<file path="src/rtl/norm_lut_arbiter.sv">
// Round-robin arbiter sharing one synchronous-read normalisation LUT between NUM_REQ lanes.
// Grants one lookup per cycle, drives the ROM port and routes each returned word to its lane.
module norm_lut_arbiter #(
    parameter int NUM_REQ    = 4,
    parameter int ADDR_WIDTH = 6,
    parameter int DATA_WIDTH = 16,
    parameter int CNT_WIDTH  = 32
) (
    input  logic                          clk,
    input  logic                          reset,
    input  logic [NUM_REQ-1:0]            req_valid,
    input  logic [NUM_REQ*ADDR_WIDTH-1:0] req_addr,
    output logic [NUM_REQ-1:0]            req_ready,
    output logic [NUM_REQ-1:0]            rsp_valid,
    output logic [DATA_WIDTH-1:0]         rsp_data,
    output logic [ADDR_WIDTH-1:0]         rom_address,
    output logic                          rom_enable,
    input  logic [DATA_WIDTH-1:0]         rom_data_out,
    output logic                          busy,
    output logic [CNT_WIDTH-1:0]          lookup_count
);

    localparam int              IDX_W     = $clog2(NUM_REQ);
    localparam logic [IDX_W:0]  NUM_REQ_W = (IDX_W+1)'(NUM_REQ);
    localparam logic [IDX_W-1:0] LAST_IDX = IDX_W'(NUM_REQ - 1);

    logic [IDX_W-1:0]      rr_ptr_r;
    logic [IDX_W-1:0]      s1_id_r;
    logic                  s1_valid_r;
    logic [NUM_REQ-1:0]    rsp_valid_r;
    logic [DATA_WIDTH-1:0] rsp_data_r;
    logic [CNT_WIDTH-1:0]  lookup_count_r;

    logic                  grant_any_s;
    logic [IDX_W-1:0]      grant_idx_s;
    logic [IDX_W:0]        scan_sum_s;
    logic [IDX_W-1:0]      scan_idx_s;
    logic [NUM_REQ-1:0]    grant_s;
    logic [ADDR_WIDTH-1:0] rom_address_s;

    function automatic logic [NUM_REQ-1:0] onehot(input logic [IDX_W-1:0] idx);
        logic [NUM_REQ-1:0] vec;
        vec = '0;
        for (int i = 0; i < NUM_REQ; i++) begin
            vec[i] = (idx == IDX_W'(i));
        end
        return vec;
    endfunction

    // Round-robin scan: first valid lane starting at rr_ptr, wrapping at NUM_REQ.
    always_comb begin
        grant_any_s = 1'b0;
        grant_idx_s = '0;
        scan_sum_s  = '0;
        scan_idx_s  = '0;
        for (int k = 0; k < NUM_REQ; k++) begin
            scan_sum_s = {1'b0, rr_ptr_r} + (IDX_W+1)'(k);
            if (scan_sum_s >= NUM_REQ_W) begin
                scan_idx_s = IDX_W'(scan_sum_s - NUM_REQ_W);
            end else begin
                scan_idx_s = scan_sum_s[IDX_W-1:0];
            end
            if (!grant_any_s && req_valid[scan_idx_s]) begin
                grant_any_s = 1'b1;
                grant_idx_s = scan_idx_s;
            end else begin
                grant_any_s = grant_any_s;
            end
        end
    end

    // Grant decode and ROM address mux (address is zero when nothing is granted).
    always_comb begin
        grant_s       = '0;
        rom_address_s = '0;
        for (int i = 0; i < NUM_REQ; i++) begin
            grant_s[i] = grant_any_s && (grant_idx_s == IDX_W'(i));
            if (grant_s[i]) begin
                rom_address_s = req_addr[i*ADDR_WIDTH +: ADDR_WIDTH];
            end else begin
                rom_address_s = rom_address_s;
            end
        end
    end

    // Issue stage: pointer advance, in-flight tag and lookup counter.
    always_ff @(posedge clk or negedge reset) begin
        if (!reset) begin
            rr_ptr_r       <= '0;
            s1_valid_r     <= 1'b0;
            s1_id_r        <= '0;
            lookup_count_r <= '0;
        end else if (grant_any_s) begin
            rr_ptr_r       <= (grant_idx_s == LAST_IDX) ? '0 : grant_idx_s + IDX_W'(1);
            s1_valid_r     <= 1'b1;
            s1_id_r        <= grant_idx_s;
            lookup_count_r <= lookup_count_r + CNT_WIDTH'(1);
        end else begin
            s1_valid_r     <= 1'b0;
        end
    end

    // Response stage: the ROM word for the in-flight lookup is captured and tagged.
    always_ff @(posedge clk or negedge reset) begin
        if (!reset) begin
            rsp_valid_r <= '0;
            rsp_data_r  <= '0;
        end else if (s1_valid_r) begin
            rsp_valid_r <= onehot(s1_id_r);
            rsp_data_r  <= rom_data_out;
        end else begin
            rsp_valid_r <= '0;
        end
    end

    assign req_ready    = grant_s;
    assign rom_enable   = |req_valid;
    assign rom_address  = rom_address_s;
    assign rsp_valid    = rsp_valid_r;
    assign rsp_data     = rsp_data_r;
    assign lookup_count = lookup_count_r;
    assign busy         = (|req_valid) | s1_valid_r | (|rsp_valid_r);

endmodule
</file>
<file path="config.mk">
export PLATFORM = ihp-sg13g2
export DESIGN_NAME = norm_lut_arbiter
export DESIGN_NICKNAME = d
export VERILOG_FILES = /design/src/rtl/norm_lut_arbiter.sv
export SDC_FILE = /design/constraint.sdc
export NUM_CORES = 1
export LEC_CHECK = 0
export BUFFER_PORTS_ARGS = -buffer_cell sg13g2_buf_2
export CAP_MARGIN = 25
export CELL_PAD_IN_SITES_DETAIL_PLACEMENT = 0
export CELL_PAD_IN_SITES_GLOBAL_PLACEMENT = 1
export CORE_ASPECT_RATIO = 2
export CORE_MARGIN = 20
export CORE_UTILIZATION = 42
export DETAILED_ROUTE_END_ITERATION = 8
export PLACE_DENSITY = 0.86
export SETUP_SLACK_MARGIN = 0.05
export SYNTH_ARGS = -nofsm -noshare
export SYNTH_HDL_FRONTEND = slang
export SYNTH_SLANG_ARGS = --single-unit
</file>
<file path="constraint.sdc">
create_clock -name clk -period 3.01 [get_ports clk]
set_clock_uncertainty 0.1 [all_clocks]
set_input_delay 0.602 -clock clk [delete_from_list [all_inputs] [get_ports clk]]
set_output_delay 0.602 -clock clk [all_outputs]
set_load 0.05 [all_outputs]
</file>
==> results of run 1 <==
==> state kept, by name (all words and copies together), names as in the netlist <==
name / cells
rsp_data: 16
rsp_valid: 4
s1_valid_r: 1
lookup_count: 32
rr_ptr_r: 2
s1_id_r: 2
==> power groups by stage <==
stage               registers, mW  clock network (mW)  logic (mW)
floorplan                    1.36                   0       0.276
global placement             1.24                   0       0.605
detailed placement           1.24                   0       0.608
CTS                          1.23                1.10       0.610
global route                 1.24                1.13       0.645
finish                       1.23                1.09       0.606
==> worst register-to-register path: stages (launching register included) <==
cell      delay (ns)
dfrbpq_1        0.25
and4_1          0.19
nand4_1         0.23
nor4_2          0.32
nand4_1         0.22
xnor2_1         0.12
==> logic make-up after synthesis <==
kind of cell / count (synthesis)
and+or+nand+nor: 99
DFF: 57
xor gates and xnor gates: 32
buffers and inverters: 20
muxes: 16
AOI/OAI and AO/OA: 10
==> cells in the mapped netlist <==
| master | instances |
|---|---|
| and4_1 | 2 |
| or2_2 | 1 |
| nand2_1 | 20 |
| inv_1 | 13 |
| and4_2 | 1 |
| a221oi_1 | 1 |
| and3_1 | 3 |
| o21ai_1 | 3 |
| xor2_1 | 7 |
| a21o_1 | 2 |
| buf_1 | 6 |
| xnor2_1 | 25 |
| nor2_1 | 9 |
| nand2b_1 | 3 |
| and2_1 | 3 |
| nand4_1 | 12 |
| or3_1 | 2 |
| nor2b_1 | 2 |
| dfrbpq_1 | 57 |
| buf_2 | 1 |
| nand3b_1 | 6 |
| nor4_1 | 1 |
| mux2_1 | 16 |
| a21oi_1 | 4 |
| nor4_2 | 2 |
| or2_1 | 2 |
| nor3_1 | 7 |
| or3_2 | 2 |
| nand3_1 | 21 |
==> layer usage <==
layer   vias up  share of wire, %  wire, um  track usage, %
Metal1     1140                 -         -               -
Metal2      963                60      6240            19.6
Metal3       24                39      4000            9.10
Metal4        0               1.3       133          0.0636
Metal5        -                 0         0               0
==> path summary, 6_finish.rpt <==
path	start	endpoint	slack [ns]	depth (start not counted)
hold / removal	s1_id_r[0]	rsp_valid[0]	0.16	1
max in group asynchronous	reset	rsp_data[10]	1.80	3
hold reg to reg	s1_id_r[0]	rsp_valid[0]	0.16	1
setup / recovery	req_valid[2]	rom_address[3]	0.55	8
setup reg to reg	lookup_count[5]	lookup_count[31]	1.46	5
min in group asynchronous	reset	lookup_count[20]	0.46	1
==> layout make-up <==
cell class | count | area, um^2
fill | 556 | 4460
clock buffer | 17 | 749
timing repair buffer | 125 | 1100
sequential | 57 | 2790
clock inverter | 7 | 38.1
inverter | 13 | 70.8
multi-input combinational | 157 | 1820
==> cell usage in the layout (no fill, tap or decap), types with 9 or more instances in the layout <==
| cell | count |
|---|---|
| nand3_1 | 21 |
| buf_1 | 16 |
| xnor2_1 | 25 |
| inv_1 | 20 |
| nand4_1 | 12 |
| nand2_1 | 20 |
| dfrbpq_1 | 57 |
| buf_16 | 16 |
| buf_2 | 109 |
| nor2_1 | 9 |
| mux2_1 | 16 |
==> results.md, run 1 <==
- Dominant cell type by area after synthesis: dfrbpq_1
- Final nets: 417
- Max-fanout violation count: 1
- Clock transition at path regs: 0.03 ns
- Setup crit start kind: input port
- CTS root buffer: buf_8
- Post-Place Worst Slack: 0.557 ns
- Final setup fails: 0
- Crit path kind: input port to primary output
- Vias per inst: 5.66
- Buf/Inv on CP: 3
- DRT antenna net count: 0
- Slew Viols, Final: 0
- P_sw: 768 uW
- Post-synthesis xor/xnor area fraction: 9.80%
- CTS tree: done
- DRC: 0
- Largest net degree at the start of global routing: 17
- Synthesized flop and latch total: 57
- Status: finished with violations
- Setup TNS: 0 ns
- Post-synthesis mux area share: 6.13%
- Initial antenna violation count: 0
- Ys Warns: 1
- Syn Nets: 280
- Area delta synth->final: 38.8%
- Final std cells w/o fill: 376
- Largest buffer count on any clock path: 2
- Largest family of logic cells by synthesized area: simple AND/OR/NAND/NOR gates
- Core Area: 11000 um^2
- Height of the die: 190 um
- Post-Route WL: 10.4 mm
- Synth area leaders: dfrbpq_1 59%, xnor2_1 7.7%, mux2_1 6.1%, nand3_1 4.0%, nand2_1 3.1%
- Post-CTS setup buffer count: 0
- Minimum clock period: 2.46 ns
- Diodes inserted: 0
- Avg Cell Area, Syn: 20.3 um^2
- # hold bufs at CTS: 0
- Starting Density: 42.9%
- Internal: 2.15 mW
- Simple-gate share of the synthesized area: 20.4%
- Max Cap Viol: 0
- Final HPWL DP: 8.35 mm
- RSZ-0062 raised after global routing: no
- Cell mode on critical path: buf_2
- Complex-gate fraction of the synthesized area: 2.18%
- Number of global-route vias before repair: 2168
- Port-buffer cells: 109
- Worst Path Required: 2.31 ns
- Total gr overflow: 0
- Delay-heaviest family, CP: simple AND/OR/NAND/NOR gates
- Cell variety after synth: 29
- Cts repair resizes: 0
- Via count: 2127
- Initial DRC Count: 111
- Post-layout util: 59.6%
- Fin area: 6580 um^2
- Comb pwr share: 20.7%
- Worst Hold Class: flip-flop to flip-flop
- Final Hold Fails: 0
- Failing checks: max-fanout violations
- Clk pwr share: 37.2%
- CP cell instances: buf_2 > nor2b_1 > a221oi_1 > nor2_1 > buf_1 > nand3b_1 > nand4_1 > buf_2
- Worst path arrival time: 1.76 ns
- Ports: 110
- Register area share after synthesis: 58.9%
- F_max: 406 MHz
- CP max-delay cell: nor2_1
- Die area: 21900 um^2
- Final worst setup slack: 0.548 ns
- Share of cells above drive strength 1: 35.1%
- Std-Cell Rows: 39
- VDD IR max: 3350 uV
- Crit-path max cell delay: 0.25 ns
- N_taps: 0
- Crit. End Element: primary output
- Final hold slack: 0.160 ns
- Synthesized cell area: 4740 um^2
- Chip width: 115 um
- Worst-skew pair later-pin latency: 0.29 ns
- First-pass GRT wire length: 15.7 mm
- Sequential Power Share: 42.1%
- Leak Pwr: 335 nW
- Switching Fraction: 26.3%
- Yosys top cell area share: 58.9%
- DR WL/cell: 27.6 um
- Post-synthesis cell count: 234
- GPL Wtd Cong: 0.579
- Pwr Density: 444 nW/um^2
- TritonRoute pass-1 iters: 4
- CP Max Fanout: 8
- Worst slew margin: 85.7%
- CTS buffer count: 17
- Post-place instance area: 5790 um^2
- CTS Sinks: 57
- Placed cells: 352
- Slew @ Worst Pin: 0.358 ns
- All-layer global routing usage: 6.94%
- Tcrit/Tclk final: 81.8%
- Total power: 2.92 mW
- H-Tree Depth: 4
Note: power is estimated with default switching activity, not from simulation.
==> inputs of run 2 (changes only) <==
--- a/config.mk
+++ b/config.mk
@@ -11,9 +11,9 @@
 export CELL_PAD_IN_SITES_GLOBAL_PLACEMENT = 1
 export CORE_ASPECT_RATIO = 2
 export CORE_MARGIN = 20
-export CORE_UTILIZATION = 42
+export CORE_UTILIZATION = 36
 export DETAILED_ROUTE_END_ITERATION = 8
-export PLACE_DENSITY = 0.86
+export PLACE_DENSITY = 0.78
 export SETUP_SLACK_MARGIN = 0.05
 export SYNTH_ARGS = -nofsm -noshare
 export SYNTH_HDL_FRONTEND = slang
==> constraint.sdc (replaced) <==
create_clock -name clk -period 2.2 [get_ports clk]
set_clock_uncertainty 0.1 [all_clocks]
set_input_delay 0.44 -clock clk [delete_from_list [all_inputs] [get_ports clk]]
set_output_delay 0.44 -clock clk [all_outputs]
set_load 0.05 [all_outputs]
==> run 2 against run 1 <==
  * Global-route usage down 0.59 points
  * Worst hold slack improved by 0.0060 ns
  * Total power grew 37%
  * The flow still finishes with violations (max-fanout violations)
  * Sequential share of layout area decreased by 0.15 points
  * Flip-flop and latch count did not move
  * Worst setup slack got worse by 0.34 ns
  * Via count fell by 1.4%
  * Die area up 12%
  * First-iteration DRC count is 41% lower
  * Core utilization fell by 8.0 points
  * Routed wire length up 2.4%
==> results.md, run 2 (same netlist as run 1, synthesis figures left out) <==
- Largest buffer count on any clock path: 2 (unchanged)
- Max Cap Viol: 0 (unchanged)
- DR WL/cell: 28.1 um (was 27.6 um)
- Number of global-route vias before repair: 2232 (was 2168)
- Slew @ Worst Pin: 0.392 ns (was 0.358 ns)
- Status: finished with violations (unchanged)
- Final Hold Fails: 0 (unchanged)
- H-Tree Depth: 4 (unchanged)
- VDD IR max: 8960 uV (was 3350 uV)
- Chip width: 121 um (was 115 um)
- All-layer global routing usage: 6.36% (was 6.94%)
- Post-Route WL: 10.6 mm (was 10.4 mm)
- Die area: 24500 um^2 (was 21900 um^2)
- Via count: 2098 (was 2127)
- Initial DRC Count: 66 (was 111)
- Worst Path Required: 1.66 ns (was 2.31 ns)
- Setup TNS: 0 ns (unchanged)
- RSZ-0062 raised after global routing: no (unchanged)
- Vias per inst: 5.55 (was 5.66)
- Worst path arrival time: 1.45 ns (was 1.76 ns)
- CTS Sinks: 57 (unchanged)
- Height of the die: 202 um (was 190 um)
- CTS buffer count: 17 (unchanged)
- First-pass GRT wire length: 16.2 mm (was 15.7 mm)
- Post-layout util: 51.6% (was 59.6%)
- Setup crit start kind: flip-flop (was input port)
- DRC: 0 (unchanged)
- TritonRoute pass-1 iters: 4 (unchanged)
- Max-fanout violation count: 1 (unchanged)
- N_taps: 0 (unchanged)
- Port-buffer cells: 109 (unchanged)
- Std-Cell Rows: 42 (was 39)
- Tcrit/Tclk final: 90.6%
- Core Area: 12800 um^2 (was 11000 um^2)
- Ports: 110 (unchanged)
- Slew Viols, Final: 0 (unchanged)
- Final HPWL DP: 8.71 mm (was 8.35 mm)
- Share of cells above drive strength 1: 36.0% (was 35.1%)
- DRT antenna net count: 0 (unchanged)
- Area delta synth->final: 39.3% (was 38.8%)
- Largest net degree at the start of global routing: 17 (unchanged)
- Initial antenna violation count: 0 (unchanged)
- Failing checks: max-fanout violations (unchanged)
- Clock transition at path regs: 0.03 ns (about the same)
- CP Max Fanout: 8 (unchanged)
- Leak Pwr: 437 nW (was 335 nW)
- Starting Density: 37.0% (was 42.9%)
- Commonest non-fill, non-tap cell in the layout: buf_2 (unchanged)
- F_max: 502 MHz
- GPL Wtd Cong: 0.578 (was 0.579)
- Worst Hold Class: flip-flop to flip-flop (unchanged)
- CTS tree: done (unchanged)
- CTS root buffer: buf_8 (unchanged)
- Final nets: 419 (was 417)
- Diodes inserted: 0 (unchanged)
- Total gr overflow: 0 (unchanged)
- # hold bufs at CTS: 0 (unchanged)
- Number of flip-flops in the largest register: 32 (unchanged)
- Worst-skew pair later-pin latency: 0.29 ns (about the same)
- Fill cells: 718 (was 556)
- Worst slew margin: 84.3% (was 85.7%)
- Crit path kind: flip-flop to primary output (was input port to primary output)
- Pwr Density: 607 nW/um^2 (was 444 nW/um^2)
- Final setup fails: 0 (unchanged)
- Crit. End Element: primary output (unchanged)
- Commonest cells after routing, fill and taps aside: 112 x buf_2, 57 x dfrbpq_1, 25 x xnor2_1 (was 109 x buf_2, 57 x dfrbpq_1, 25 x xnor2_1)
- Minimum clock period: 1.99 ns
==> run 2: area by class of cell <==
cell class,count,area [um^2],area share [%]
flip-flops and latches,57,2790,42.3
multi-input cells,157,1830,27.7
repair buffers,127,1120,17.0
clock buffers,17,749,11.3
inverters,13,70.8,1.07
clock inverters,7,38.1,0.577
==> run 2: repair_timing <==
action	4_1_cts	5_1_grt
gates resized for setup	0	2
setup buffers	0	0
setup endpoints to repair	0	6
==> run 2: layer usage <==
layer   track usage (%)  vias up  routed length (um)
Metal5                0        -                   0
Metal4           0.0934        0                 244
Metal1                -     1138                   -
Metal3             8.68       44                4140
Metal2             17.5      916                6240
==> run 2: per-stage QoR <==
| step | area (um^2) | hold slack (ns) | instances | power, mW | setup WS (ns) |
|---|---|---|---|---|---|
| final | 6600 | 0.166 | 378 | 4.01 | 0.206 |
| after global routing | 6600 | 0.198 | 378 | 4.14 | 0.0731 |
| after CTS | 6600 | 0.166 | 378 | 4.04 | 0.122 |
| after detailed placement | 5810 | 0.158 | 354 | 2.54 | 0.117 |
| after global placement | 5810 | 0.157 | 354 | 2.53 | 0.169 |
| after floorplan | 4740 | 0.147 | 234 | 2.24 | 0.186 |
==> run 2: critical path: stages (launching register included) <==
cell and delay, ns:
dfrbpq_1 0.25, nand2b_1 0.11, a21oi_1 0.08, or3_1 0.20
buf_1 0.16, nand3_1 0.08, nand4_1 0.12, buf_2 0.17
==> run 2: path summary, 6_finish.rpt <==
check | from | end | slack (ns) | cells after the start
setup / recovery | rr_ptr_r[1] | rom_address[2] | 0.21 | 7
hold / removal | s1_id_r[0] | rsp_valid[0] | 0.17 | 1
setup reg to reg | lookup_count[1] | lookup_count[31] | 0.66 | 5
hold reg to reg | s1_id_r[0] | rsp_valid[0] | 0.17 | 1
max in group asynchronous | reset | lookup_count[11] | 1.23 | 3
min in group asynchronous | reset | lookup_count[27] | 0.29 | 1
==> run 2: where the power goes <==
group,switching (mW),internal (mW),total [mW]
Sequential,0.0974,1.58,1.68
Clock,0.391,1.09,1.49
Combinational,0.565,0.277,0.842
Total,1.05,2.95,4.01
==> inputs of run 3 (changes only) <==
--- a/config.mk
+++ b/config.mk
@@ -9,11 +9,12 @@
 export CAP_MARGIN = 25
 export CELL_PAD_IN_SITES_DETAIL_PLACEMENT = 0
 export CELL_PAD_IN_SITES_GLOBAL_PLACEMENT = 1
-export CORE_ASPECT_RATIO = 2
 export CORE_MARGIN = 20
 export CORE_UTILIZATION = 36
+export CTS_BUF_LIST = sg13g2_buf_4
 export DETAILED_ROUTE_END_ITERATION = 8
 export PLACE_DENSITY = 0.78
+export REMOVE_ABC_BUFFERS = 1
 export SETUP_SLACK_MARGIN = 0.05
 export SYNTH_ARGS = -nofsm -noshare
 export SYNTH_HDL_FRONTEND = slang
==> run 3 against run 2 <==
  * The flow still finishes with violations (max-fanout violations)
  * Count of clock-buffer cells in the layout unchanged
  * Fmax rose by 0.47%
  * Critical path depth grew 1
  * Via count down 2.5%
  * Die area shrank 2.3%
  * Clock power decreased by 64%
  * Non-clock buffer count up 1
  * Final cell count increased by 0.26%
  * Critical path type is now input port to primary output
  * Critical endpoint is now rom_address[1]
  * Highest routed layer unchanged
==> results.md, run 3 (same netlist as run 1, synthesis figures left out) <==
- Final hold slack: 0.174 ns (was 0.166 ns)
- Tcrit/Tclk final: 90.2% (was 90.6%)
- CTS tree: done (unchanged)
- Worst slew margin: 83.0% (was 84.3%)
- CTS buffer count: 17 (unchanged)
- Initial antenna violation count: 0 (unchanged)
- Std-Cell Rows: 29 (was 42)
- Chip width: 155 um (was 121 um)
- Final nets: 420 (was 419)
- CTS Sinks: 57 (unchanged)
- H-Tree Depth: 4 (unchanged)
- All-layer global routing usage: 5.81% (was 6.36%)
- Crit-path max cell delay: 0.17 ns (was 0.25 ns)
- Core Area: 12500 um^2 (was 12800 um^2)
- Total gr overflow: 0 (unchanged)
- Clk pwr share: 17.3% (was 37.1%)
- Port-buffer cells: 109 (unchanged)
- Worst-skew pair later-pin latency: 0.28 ns (was 0.29 ns)
- TritonRoute pass-1 iters: 4 (unchanged)
- Setup crit start kind: input port (was flip-flop)
- Clock transition at path regs: 0.04 ns (was 0.03 ns)
- # hold bufs at CTS: 0 (unchanged)
- Height of the die: 155 um (was 202 um)
- Max-fanout violation count: 1 (unchanged)
- F_max: 504 MHz (was 502 MHz)
- Setup TNS: 0 ns (unchanged)
- Number of global-route vias before repair: 2229 (was 2232)
- Delay-heaviest family, CP: simple AND/OR/NAND/NOR gates (unchanged)
- Largest buffer count on any clock path: 2 (unchanged)
- Die area: 23900 um^2 (was 24500 um^2)
- Pwr Density: 500 nW/um^2 (was 607 nW/um^2)
- CP cell instances: buf_2 > nor2b_1 > nor2b_1 > or3_1 > buf_1 > nand3_1 > nand4_1 > buf_2 (was nand2b_1 > a21oi_1 > or3_1 > buf_1 > nand3_1 > nand4_1 > buf_2)
- RSZ-0062 raised after global routing: no (unchanged)
- Worst path arrival time: 1.44 ns (was 1.45 ns)
- Final setup fails: 0 (unchanged)
- Internal: 2.17 mW (was 2.95 mW)
- Commonest non-fill, non-tap cell in the layout: buf_2 (unchanged)
- Largest net degree at the start of global routing: 17 (unchanged)
- Buf/Inv on CP: 3 (was 2)
- Placed cells: 355 (was 354)
- CP Max Fanout: 8 (unchanged)
- Status: finished with violations (unchanged)
- DRC: 0 (unchanged)
- Slew @ Worst Pin: 0.426 ns (was 0.392 ns)
- Initial DRC Count: 56 (was 66)
- Final HPWL DP: 7.99 mm (was 8.71 mm)
- Number of flip-flops in the largest register: 32 (unchanged)
- First-pass GRT wire length: 15.0 mm (was 16.2 mm)
- Worst Path Required: 1.66 ns (about the same)
- N_taps: 0 (unchanged)
- Commonest cells after routing, fill and taps aside: 110 x buf_2, 56 x dfrbpq_1, 25 x xnor2_1 (was 112 x buf_2, 57 x dfrbpq_1, 25 x xnor2_1)
- Fin area: 6140 um^2 (was 6600 um^2)
- Sequential Power Share: 54.6% (was 41.9%)
- Post-layout util: 49.0% (was 51.6%)
- Diodes inserted: 0 (unchanged)
- P_sw: 901 uW (was 1.05 mW)
- Starting Density: 37.8% (was 37.0%)
- Final worst setup slack: 0.216 ns (was 0.206 ns)
- Fill cells: 739 (was 718)
- Area delta synth->final: 29.5% (was 39.3%)
- VDD IR max: 3610 uV (was 8960 uV)
- CP max-delay cell: buf_1 (was dfrbpq_1)
- Ports: 110 (unchanged)
- Max Cap Viol: 0 (unchanged)
- Comb pwr share: 28.0% (was 21.0%)
- Final Hold Fails: 0 (unchanged)
- Worst Hold Class: flip-flop to flip-flop (unchanged)
- Switching Fraction: 29.4% (was 26.3%)
- GPL Wtd Cong: 0.569 (was 0.578)
- Share of cells above drive strength 1: 36.1% (was 36.0%)
- Post-Place Worst Slack: 0.119 ns (was 0.117 ns)
- Crit. End Element: primary output (unchanged)
- Failing checks: max-fanout violations (unchanged)
- Crit path kind: input port to primary output (was flip-flop to primary output)
- DR WL/cell: 25.9 um (was 28.1 um)
- Via count: 2046 (was 2098)
- Final std cells w/o fill: 379 (was 378)
- Vias per inst: 5.40 (was 5.55)
- Post-place instance area: 5850 um^2 (was 5810 um^2)
- Total power: 3.07 mW (was 4.01 mW)
- Minimum clock period: 1.98 ns (was 1.99 ns)
- Slew Viols, Final: 0 (unchanged)
- Leak Pwr: 431 nW (was 437 nW)
- DRT antenna net count: 0 (unchanged)
- Post-Route WL: 9.83 mm (was 10.6 mm)
- CTS root buffer: buf_4 (was buf_8)
## run 3: changes by cell type in the layout (fill, tap and decap cells not counted), sizes merged
cell / change
buf: +1
## run 3: worst reg2reg max path: stages (launching register included)
cell and delay [ns]:
dfrbpq_1 0.24, nand4_1 0.18, nor3_1 0.27, nand3_1 0.30
nor3_1 0.16, xor2_1 0.13
## run 3: final timing paths
| kind | from | end | slack, ns | cells after the start |
|---|---|---|---|---|
| min reg2reg | s1_id_r[0] | rsp_valid[0] | 0.17 | 1 |
| min | s1_id_r[0] | rsp_valid[0] | 0.17 | 1 |
| min in group asynchronous | reset | lookup_count[22] | 0.27 | 1 |
| max | req_valid[2] | rom_address[1] | 0.22 | 8 |
| max reg2reg | lookup_count[1] | lookup_count[13] | 0.71 | 5 |
| max in group asynchronous | reset | lookup_count[12] | 1.19 | 4 |
## run 3: cell type report
| cell class | count | area [um^2] | share of cell area, % |
|---|---|---|---|
| Sequential cell | 57 | 2790 | 45.5 |
| Clock inverter | 7 | 38.1 | 0.621 |
| Multi-Input combinational cell | 157 | 1830 | 29.8 |
| Inverter | 13 | 70.8 | 1.15 |
| Timing Repair Buffer | 128 | 1160 | 18.9 |
| Clock buffer | 17 | 247 | 4.02 |
## run 3: metal layers
layer | wire [um] | global-route usage, % | up-vias
Metal1 | - | - | 1135
Metal5 | 0 | 0 | -
Metal3 | 4350 | 9.27 | 8
Metal2 | 5440 | 14.6 | 903
Metal4 | 43 | 0 | 0
## run 3: what timing repair did
action	CTS	global route
endpoints found under the setup margin	0	5
gates resized for setup	0	2
setup buffers	0	0
hold endpoints to repair	0	0
## run 3: power by group through the flow
stage                     registers, mW  logic (mW)  clock network, mW
after detailed placement           1.69       0.868                  0
after CTS                          1.68       0.870              0.554
final                              1.68       0.860              0.531
after global routing               1.69       0.920              0.596
after global placement             1.68       0.864                  0
after floorplan                    1.87       0.368                  0
